$ cat src/rtl/bus_arbiter_pkg.sv
// -----------------------------------------------------------------------------
// bus_arbiter_pkg
//
// Purpose : Shared definitions for the CPU / two-master DMA bus arbiter.
//           Holds the controller state encoding, the BusOwner codes, the
//           default tenure limits and two small helpers that turn a latched
//           DMA master index into its grant vector and its owner code.
//
// Contents:
//   arb_state_t       controller states CPU, DRAIN, GRANT, RELEASE
//   OWN_CPU/DMA0/DMA1 BusOwner encodings (3 is never driven)
//   MAX_HOLD_DEFAULT  default maximum consecutive grant cycles
//   CPU_MIN_DEFAULT   default minimum CPU-owned cycles between DMA tenures
//   LAST_RESET        last-served value after reset (DMA1, so DMA0 wins a tie)
//   grant_vec()       master index -> one-hot DmaGnt value
//   owner_code()      master index -> BusOwner value
// -----------------------------------------------------------------------------
package bus_arbiter_pkg;

   typedef enum logic [1:0] {
      ST_CPU     = 2'd0,
      ST_DRAIN   = 2'd1,
      ST_GRANT   = 2'd2,
      ST_RELEASE = 2'd3
   } arb_state_t;

   localparam logic [1:0] OWN_CPU  = 2'd0;
   localparam logic [1:0] OWN_DMA0 = 2'd1;
   localparam logic [1:0] OWN_DMA1 = 2'd2;

   localparam int MAX_HOLD_DEFAULT = 16;
   localparam int CPU_MIN_DEFAULT  = 4;

   // Pretending DMA1 was served last makes DMA0 the first tie winner.
   localparam logic LAST_RESET = 1'b1;

   function automatic logic [1:0] grant_vec(input logic master);
      return master ? 2'b10 : 2'b01;
   endfunction

   function automatic logic [1:0] owner_code(input logic master);
      return master ? OWN_DMA1 : OWN_DMA0;
   endfunction

endpackage

$ cat src/rtl/arb_rr_pick.sv
// -----------------------------------------------------------------------------
// arb_rr_pick
//
// Purpose : Two-way round-robin choice between the DMA masters. Purely
//           combinational; the caller latches the result when it commits
//           to a DMA tenure.
//
// Ports:
//   req     in  2  request level per master, bit n = master n
//   last    in  1  index of the master served most recently
//   winner  out 1  index of the chosen master (0 when nobody requests)
// -----------------------------------------------------------------------------
module arb_rr_pick (
   input  logic [1:0] req,
   input  logic       last,
   output logic       winner
);

   // With both masters asking, the one not served last goes next; with a
   // single requester it simply wins regardless of history.
   always_comb begin
      if (req == 2'b11) begin
         winner = ~last;
      end else begin
         winner = req[1];
      end
   end

endmodule

$ cat src/rtl/bus_arbiter.sv
// -----------------------------------------------------------------------------
// bus_arbiter
//
// Purpose : Arbitrates the shared bus between the CPU instruction fetch
//           path and two DMA masters. The CPU owns the bus by default; a
//           DMA tenure is framed by a one-cycle DRAIN (fetch stalled, no
//           grant yet) and a one-cycle RELEASE (grant gone, fetch still
//           stalled), so ownership never overlaps. A tenure is capped at
//           MAX_HOLD cycles and the CPU is guaranteed CPU_MIN cycles between
//           tenures unless stage 1 reports it is not fetching anyway.
//           Every output is a flop; no input reaches an output
//           combinationally.
//
// Parameters:
//   MAX_HOLD  1..255  maximum consecutive cycles one DMA master holds a grant
//   CPU_MIN   0..255  minimum CPU-owned cycles between DMA tenures
//
// Ports:
//   ClockIn        in  1  clock, rising edge
//   ResetIn        in  1  synchronous active-high reset
//   DmaReq         in  2  per-master request level, bit n = master n
//   DmaDone        in  2  per-master release pulse (only the granted one counts)
//   FetchSurpress  in  1  stage 1 fetch suppress; high = CPU idle on the bus
//   DmaGnt         out 2  one-hot-or-zero DMA grant
//   BusRequest     out 1  stalls instruction fetch while high
//   BusOwner       out 2  0 = CPU, 1 = DMA0, 2 = DMA1
// -----------------------------------------------------------------------------
module bus_arbiter
   import bus_arbiter_pkg::*;
#(
   parameter int MAX_HOLD = MAX_HOLD_DEFAULT,
   parameter int CPU_MIN  = CPU_MIN_DEFAULT
) (
   input  logic       ClockIn,
   input  logic       ResetIn,
   input  logic [1:0] DmaReq,
   input  logic [1:0] DmaDone,
   input  logic       FetchSurpress,
   output logic [1:0] DmaGnt,
   output logic       BusRequest,
   output logic [1:0] BusOwner
);

   localparam logic [7:0] MAX_HOLD_C = 8'(MAX_HOLD);
   localparam logic [7:0] CPU_MIN_C  = 8'(CPU_MIN);

   arb_state_t state;
   logic [7:0] cpu_cnt;
   logic [7:0] hold_cnt;
   logic       winner;
   logic       last;
   logic       pick;
   logic       cpu_window_open;
   logic       grant_end;

   arb_rr_pick u_pick (
      .req    (DmaReq),
      .last   (last),
      .winner (pick)
   );

   // NOTE: every signal assigned in always_comb gets a value on every path,
   // otherwise synthesis infers a latch.
   always_comb begin
      // cpu_cnt holds the CPU cycles already completed; the +1 counts the
      // current one, so exactly CPU_MIN CPU cycles pass before DRAIN.
      cpu_window_open = (({1'b0, cpu_cnt} + 9'd1) >= {1'b0, CPU_MIN_C})
                        || FetchSurpress;
      // Done, dropped request and the hold limit all end the tenure the
      // same way; any combination of them is a single release.
      grant_end       = DmaDone[winner] || !DmaReq[winner]
                        || (hold_cnt == MAX_HOLD_C);
   end

   // NOTE: state and registered outputs use non-blocking assignments so
   // every flop samples the values from before this edge.
   always_ff @(posedge ClockIn) begin
      // NOTE: reset is sampled on the clock edge and wins over every other
      // condition, including an in-progress grant (no RELEASE cycle).
      if (ResetIn) begin
         state      <= ST_CPU;
         cpu_cnt    <= 8'd0;
         hold_cnt   <= 8'd0;
         winner     <= 1'b0;
         last       <= LAST_RESET;
         DmaGnt     <= 2'b00;
         BusRequest <= 1'b0;
         BusOwner   <= OWN_CPU;
      end else begin
         unique case (state)
            ST_CPU: begin
               if (cpu_cnt != 8'hFF) begin
                  cpu_cnt <= cpu_cnt + 8'd1;
               end
               if (|DmaReq && cpu_window_open) begin
                  state      <= ST_DRAIN;
                  winner     <= pick;
                  BusRequest <= 1'b1;
               end
            end

            // One cycle with fetch stalled and no grant lets the CPU
            // pipeline drain its outstanding access; inputs are ignored.
            ST_DRAIN: begin
               state    <= ST_GRANT;
               hold_cnt <= 8'd1;
               DmaGnt   <= grant_vec(winner);
               BusOwner <= owner_code(winner);
            end

            ST_GRANT: begin
               if (grant_end) begin
                  state    <= ST_RELEASE;
                  DmaGnt   <= 2'b00;
                  BusOwner <= OWN_CPU;
               end else begin
                  hold_cnt <= hold_cnt + 8'd1;
               end
            end

            // Grant is already gone; fetch stays stalled one more cycle so
            // the DMA master's last access completes before the CPU resumes.
            ST_RELEASE: begin
               state      <= ST_CPU;
               BusRequest <= 1'b0;
               cpu_cnt    <= 8'd0;
               hold_cnt   <= 8'd0;
               last       <= winner;
            end

            default: begin
               state <= ST_CPU;
            end
         endcase
      end
   end

endmodule
$ cat config.mk
export PLATFORM = asap7
export DESIGN_NAME = bus_arbiter
export DESIGN_NICKNAME = d
export VERILOG_FILES = /design/src/rtl/bus_arbiter_pkg.sv /design/src/rtl/arb_rr_pick.sv /design/src/rtl/bus_arbiter.sv
export SDC_FILE = /design/constraint.sdc
export NUM_CORES = 1
export LEC_CHECK = 0
export ABC_CLOCK_PERIOD_IN_PS = 360
export BUFFER_PORTS_ARGS = -buffer_cell BUFx2_ASAP7_75t_R
export CORE_UTILIZATION = 55
export CORNER = TC
export CTS_CLUSTER_DIAMETER = 10
export DETAILED_ROUTE_END_ITERATION = 12
export PLACE_DENSITY = 0.83
export SETUP_SLACK_MARGIN = 50.0
export SYNTH_ARGS = -nofsm -noshare
export SYNTH_HDL_FRONTEND = slang
export SYNTH_SLANG_ARGS = --single-unit
$ cat constraint.sdc
# times in ps, capacitances in fF
create_clock -name ClockIn -period 360 [get_ports ClockIn]
set_input_delay 18 -clock ClockIn [delete_from_list [all_inputs] [get_ports ClockIn]]
set_output_delay 18 -clock ClockIn [all_outputs]
set_load 1 [all_outputs]
==> results.py, run 1 <==
metrics = {
    "pwr": {
        "p_int_uw": 110,
        "p_total_uw": 161,
        "power_switching_uw": 50.8,
        "p_comb_frac": 0.230,
        "pwr-share-clk": 0.208,
        "power.leakage_nw": 17.2,
        "vdd_drop_max_uv": 5000,
        "power_frac_seq": 0.562,
        "p_sw_frac": 0.316,
        "power.density_mw_per_mm2": 8010,
    },
    "worst_setup_path": {
        "worstSetupEndpointType": "flop",
        "critPathCapture": "cpu_cnt[0]",
        "cp.arrival_ps": 304,
        "critPathLaunch": "cpu_cnt[0]",
        "crit_fanout": 7,
        "worstReg2RegStart": "cpu_cnt[0]",
        "r2r_cells": 5,
        "startpoint_type": "flop",
        "r2r-end": "cpu_cnt[0]",
        "criticalPathCategory": "flop to flop",
        "r2r_setup_slack_ps": 93,
        "worstPathRequired_ps": 397,
    },
    "synth": {
        "yosys.area_share.simple": 0.270,
        "syn_nets": 152,
        "yosysTopAreaCell": "DFFHQNx1",
        "synthXorXnorAreaFrac": 0.0176,
        "synth.area.top_cells": "DFFHQNx1, OAI21x1, OR3x1",
        "synth_compound_area_frac": 0.254,
        "syn_area_um2": 18.2,
        "ys_seq_area_frac": 0.369,
        "ys_seq_elements": 23,
        "syn_inst": 145,
        "yosys_warnings": 1,
        "syn_area_per_cell_um2": 0.125,
        "synth.distinct_cells": 29,
        "synth_comb_area_leader": "simple AND/OR/NAND/NOR gates",
        "synth_top_area_share": 0.369,
        "yosys.area_share.adder": 0,
    },
    "global_route": {
        "grt.m4_usage": 0.0203,
        "grt_util_all_layers": 0.0620,
        "gr-usage-m3": 0.122,
        "overflow": 0,
        "grt_max_degree": 13,
        "m2_usage": 0.139,
        "grt_pass1_wl_um": 486,
        "grt_pass1_vias": 1153,
        "top_usage_layer": "M2",
    },
    "finish": {
        "n_antenna_cell": 0,
        "filler_cell_count": 176,
        "drive_gt1_frac": 0.280,
        "final_core_util": 0.656,
        "nets": 165,
        "area_delta_synth_final_pct": 10.5,
    },
    "status": {
        "outcome": "completed",
    },
    "min_path": {
        "hp-class": "input pin to flop",
        "hp-start": "DmaReq[1]",
    },
    "floorplan": {
        "io_pins": 12,
        "core_area_um2": 30.6,
        "die_w_um": 7.75,
        "rows": 20,
        "start_util": 0.594,
        "die_h_um": 7.75,
        "die-area_um2": 60.0,
    },
    "sta": {
        "fin_crit_sh": 0.741,
        "setup_tns_ps": 0,
        "tightest_slew_ps": 103,
        "period_needed_ps": 267,
        "max_freq_ghz": 3.75,
        "whs_ps": 11.0,
        "slew_headroom": 0.680,
        "setup_viol": 0,
        "finalHoldViolations": 0,
        "slew_violations": 0,
        "fin_skew_ps": 4.50,
        "rsz0062_at_grt": "no",
    },
    "routing": {
        "drt_iter0_markers": 22,
        "wl_per_cell_um": 1.44,
        "drc": 0,
        "final_antenna_net_count": 0,
        "vias": 1249,
        "first_pass_iters": 2,
        "wirelength_um": 284,
        "via_per_inst": 6.34,
    },
    "clocking": {
        "cts_tree": "done",
        "clock_path_buffers": 2,
        "path_clk_slew_ps": 36,
        "clock-root-buffer": "BUFx2",
        "htreeDepth": 1,
        "cts_buffers": 3,
        "clkLatencyLatePin_ps": 49,
        "clock-sinks": 23,
    },
    "placed_design": {
        "dp_hpwl_um": 214,
        "gp_congestion": 0.459,
        "port_buffers": 11,
    },
    "flow_run": {
        "drv_cap": 0,
    },
}
[repair_timing]
item                                    in CTS  in global routing
setup buffers                                0                  0
hold buffers                                 4                  0
resized for setup                            0                  0
endpoints found under the hold margin        8                  0
endpoints found under the setup margin       0                  0
[cells by family after synthesis]
group           count (synthesis)
compound gates                 40
xor+xnor                        2
buf+inv                        29
flops                          23
simple gates                   51
[cells in the mapped netlist]
cell type and number:
BUFx6f 1, OR4x2 1, AO32x1 3, BUFx3 1, AND2x2 5, NAND3x2 1
AND5x1 1, AND3x1 3, AO21x1 4, AOI21x1 9, OA211x2 6, BUFx2 4
OR5x1 1, INVx1 21, AND2x4 1, OR3x1 13, OR4x1 3, NOR2x1 5
OR2x4 1, AND4x1 2, BUFx5 1, OAI21x1 13, AOI211x1 2, OR2x2 4
XNOR2x2 2, DFFHQNx1 23, OA21x2 3, INVx2 1, NAND2x1 10
[worst max-delay path: stages (launching register included)]
cell and delay (ps):
DFFHQNx1 80, OR4x2 62, OAI21x1 37, OAI21x1 29, OR3x1 37, OAI21x1 9
[layer usage]
| layer | vias to the layer above | part of all wire | wire (um) |
|---|---|---|---|
| M1 | 517 | - | - |
| M2 | 658 | 0.41 | 116 |
| M3 | 67 | 0.47 | 134 |
| M4 | 7 | 0.092 | 26 |
| M5 | 0 | 0.021 | 6 |
| M6 | 0 | 0 | 0 |
| M7 | - | 0 | 0 |
[power by group through the flow]
| stage | clock, mW | sequential (mW) | combinational (mW) |
|---|---|---|---|
| after floorplan | 0 | 0.0893 | 0.0370 |
| after global placement | 0 | 0.0936 | 0.0351 |
| after detailed placement | 0 | 0.0939 | 0.0356 |
| after CTS | 0.0341 | 0.0903 | 0.0372 |
| after global routing | 0.0362 | 0.0907 | 0.0391 |
| final | 0.0334 | 0.0904 | 0.0370 |
[worst min-delay path by stage]
stage                       endpoint  slack (ps)  depth (start not counted)
after detailed placement    state[0]          55                          3
after CTS                 BusRequest           9                          4
after global placement    BusRequest          54                          3
final                     BusRequest          11                          4
after global routing      BusRequest          10                          4
after floorplan           BusRequest          31                          2
[final cells by class]
cell class | instances | area, um2 | share of cell area
inverter | 22 | 0.977 | 0.0486
multi-input combinational | 93 | 9.86 | 0.491
sequential | 23 | 6.71 | 0.334
timing repair buffer | 15 | 1.09 | 0.0544
tap | 40 | 1.17 | 0.0581
clock buffer | 4 | 0.292 | 0.0145
[per-stage QoR]
stage / std cells / worst slack [ps] / cell area, um2
final: 197 / 93.3 / 20.1
after global routing: 197 / 86.0 / 20.1
after CTS: 197 / 94.0 / 20.1
after detailed placement: 189 / 95.3 / 19.5
after global placement: 189 / 101 / 19.5
after floorplan: 145 / 114 / 18.2
[cell usage in the layout, fill, tap and decap left out, types with 4 or more instances in the layout]
cell type / count
INVx1: 21
AO21x1: 4
DFFHQNx1: 23
OR3x1: 13
AND2x2: 5
NAND2x1: 10
OR2x2: 4
OA211x2: 6
BUFx2: 19
AOI21x1: 9
OAI21x1: 13
NOR2x1: 5
[state kept, by name (all words and copies together) (netlist names)]
| name | cells |
|---|---|
| hold_cnt | 8 |
| last | 1 |
| cpu_cnt | 8 |
| BusRequest | 1 |
| BusOwner | 2 |
| winner | 1 |
| state | 2 |
No activity file was read; power rests on OpenSTA's default activity.
==> run 2, diff against run 1 <==
--- a/config.mk
+++ b/config.mk
@@ -5,7 +5,7 @@
 export SDC_FILE = /design/constraint.sdc
 export NUM_CORES = 1
 export LEC_CHECK = 0
-export ABC_CLOCK_PERIOD_IN_PS = 360
+export ABC_CLOCK_PERIOD_IN_PS = 260
 export BUFFER_PORTS_ARGS = -buffer_cell BUFx2_ASAP7_75t_R
 export CORE_UTILIZATION = 55
 export CORNER = TC
==> constraint.sdc (replaced) <==
# times in ps, capacitances in fF
create_clock -name ClockIn -period 260 [get_ports ClockIn]
set_input_delay 13 -clock ClockIn [delete_from_list [all_inputs] [get_ports ClockIn]]
set_output_delay 13 -clock ClockIn [all_outputs]
set_load 1 [all_outputs]
==> run 2 against run 1 <==
Compared with the run above:
- cell count increased by 14%
- critical endpoint is now hold_cnt[7]
- sequential share of layout area shrank 4.1 points
- cell area grew 14%
- die area unchanged
- total power up 48%
- clock power rose by 40%
- critical path depth stayed put
==> results.py, run 2 (synthesis results as in run 1) <==
metrics = {
    "status": {
        "outcome": "completed",
    },
    "worst_setup_path": {
        "critPathLaunch": "hold_cnt[0]",
        "crit_chain": "NAND2x1 -> OR5x1 -> NAND3x2 -> OR4x1 -> AND3x1",
        "cpPeakStageDelay_ps": 72,
        "startpoint_type": "flop",
        "r2r-end": "hold_cnt[7]",
        "critPathCapture": "hold_cnt[7]",
        "cp.arrival_ps": 278,
        "r2r_setup_slack_ps": 23,
        "crit_path_top_delay_cell": "DFFHQNx1",
        "crit_fanout": 5,
        "worstSetupEndpointType": "flop",
        "worstPathRequired_ps": 301,
        "r2r_cells": 5,
        "criticalPathCategory": "flop to flop",
        "worstReg2RegStart": "hold_cnt[0]",
    },
    "finish": {
        "top_regs": "cpu_cnt x8, hold_cnt x8",
        "filler_cell_count": 134,
        "final_area_um2": 22.9,
        "nets": 193,
        "drive_gt1_frac": 0.400,
        "final_common_cell": "BUFx3",
        "final_core_util": 0.748,
        "n_antenna_cell": 0,
        "mostFrequentLayoutCells": "BUFx3, DFFHQNx1, INVx1, BUFx2",
        "area_delta_synth_final_pct": 25.9,
    },
    "routing": {
        "first_pass_iters": 3,
        "via_per_inst": 6.20,
        "wl_per_cell_um": 1.46,
        "vias": 1395,
        "m2_length_um": 121,
        "dr_wl_m4_um": 34,
        "final_antenna_net_count": 0,
        "drt_iter0_markers": 12,
        "drc": 0,
        "m3_length_um": 168,
        "wirelength_um": 328,
    },
    "floorplan": {
        "core_area_um2": 30.6,
        "rows": 20,
        "start_util": 0.594,
        "die_w_um": 7.75,
        "die_h_um": 7.75,
        "die-area_um2": 60.0,
        "io_pins": 12,
    },
    "sta": {
        "rsz0062_at_grt": "yes",
        "tightest_slew_ps": 50.9,
        "slew_violations": 0,
        "period_needed_ps": 237,
        "setup_viol": 0,
        "max_freq_ghz": 4.22,
        "setup_tns_ps": 0,
        "fin_ws_ps": 22.8,
        "slew_headroom": 0.841,
        "fin_skew_ps": 3.98,
        "fin_crit_sh": 0.912,
        "finalHoldViolations": 0,
    },
    "flow_run": {
        "drv_cap": 0,
    },
    "global_route": {
        "grt_pass1_wl_um": 574,
        "m2_usage": 0.156,
        "grt.m4_usage": 0.0231,
        "overflow": 0,
        "grt_pass1_vias": 1379,
        "top_usage_layer": "M2",
        "grt_util_all_layers": 0.0725,
        "gr-usage-m3": 0.156,
        "grt_max_degree": 13,
    },
    "clocking": {
        "path_clk_slew_ps": 39,
        "cts_tree": "done",
        "clkLatencyLatePin_ps": 49,
        "clock_path_buffers": 2,
        "cts_buffers": 3,
        "htreeDepth": 1,
        "clock-sinks": 23,
        "clock-root-buffer": "BUFx2",
    },
    "placed_design": {
        "gp_congestion": 0.501,
        "dp_slack_ps": 14.1,
        "port_buffers": 11,
        "dp_hpwl_um": 225,
        "placed_area_um2": 20.2,
    },
    "pwr": {
        "p_total_uw": 239,
        "vdd_drop_max_uv": 6130,
        "power.density_mw_per_mm2": 10400,
        "power.leakage_nw": 22.5,
    },
    "min_path": {
        "hp-class": "input pin to flop",
    },
}
## run 2: changes by cell type in the layout (fill, tap and decap cells not counted), sizes merged
cell	change
BUF	+27
NAND3	+1
## run 2: where the power goes
part	internal [mW]	switching (mW)
Clock	0.0158	0.0312
Sequential	0.114	0.00527
Combinational	0.0333	0.0389
Total	0.163	0.0754
## run 2: worst max-delay path: cells and delay by family, from the launching register on
family           cells  cell delay [ps]
DFF                  1               72
and+or+nand+nor      5              157
## run 2: area by class of cell
cell class                      instances  area (um2)  area share
Clock buffer                            4       0.292      0.0127
Timing Repair Buffer                   42        3.47       0.152
Tap cell                               40        1.17      0.0510
Multi-Input combinational cell         94        10.3       0.448
Sequential cell                        23        6.71       0.293
Inverter                               22       0.991      0.0433
## run 2: what timing repair did
action | in CTS | in global routing
hold buffers | 3 | 0
cloned | 1 | 0
resized for setup | 2 | 1
setup endpoints to repair | 20 | 20
pin swaps | 21 | 12
hold endpoints to repair | 5 | 0
setup buffers | 20 | 0
## run 2: worst min path at each step
stage / depth (start not counted) / startpoint / end / slack (ps)
3_5_place_dp: 3 / DmaReq[0] / BusRequest / 48
4_1_cts: 4 / DmaReq[0] / BusRequest / 6
2_1_floorplan: 2 / DmaReq[1] / BusRequest / 26
5_1_grt: 4 / DmaReq[0] / BusRequest / 4
3_3_place_gp: 3 / DmaReq[0] / state[0] / 48
6_report: 4 / DmaReq[0] / BusRequest / 5
## run 2: metrics by stage
stage	cells	hold slack, ps
floorplan	145	25.6
global placement	197	47.9
detailed placement	197	48.0
CTS	225	5.69
global route	225	3.60
finish	225	4.71
## run 2: routing by layer
layer  part of all wire  vias up
M4                 0.10        7
M1                    -      575
M5               0.0091        0
M7                    0        -
M3                 0.51       83
M6                    0        0
M2                 0.37      730
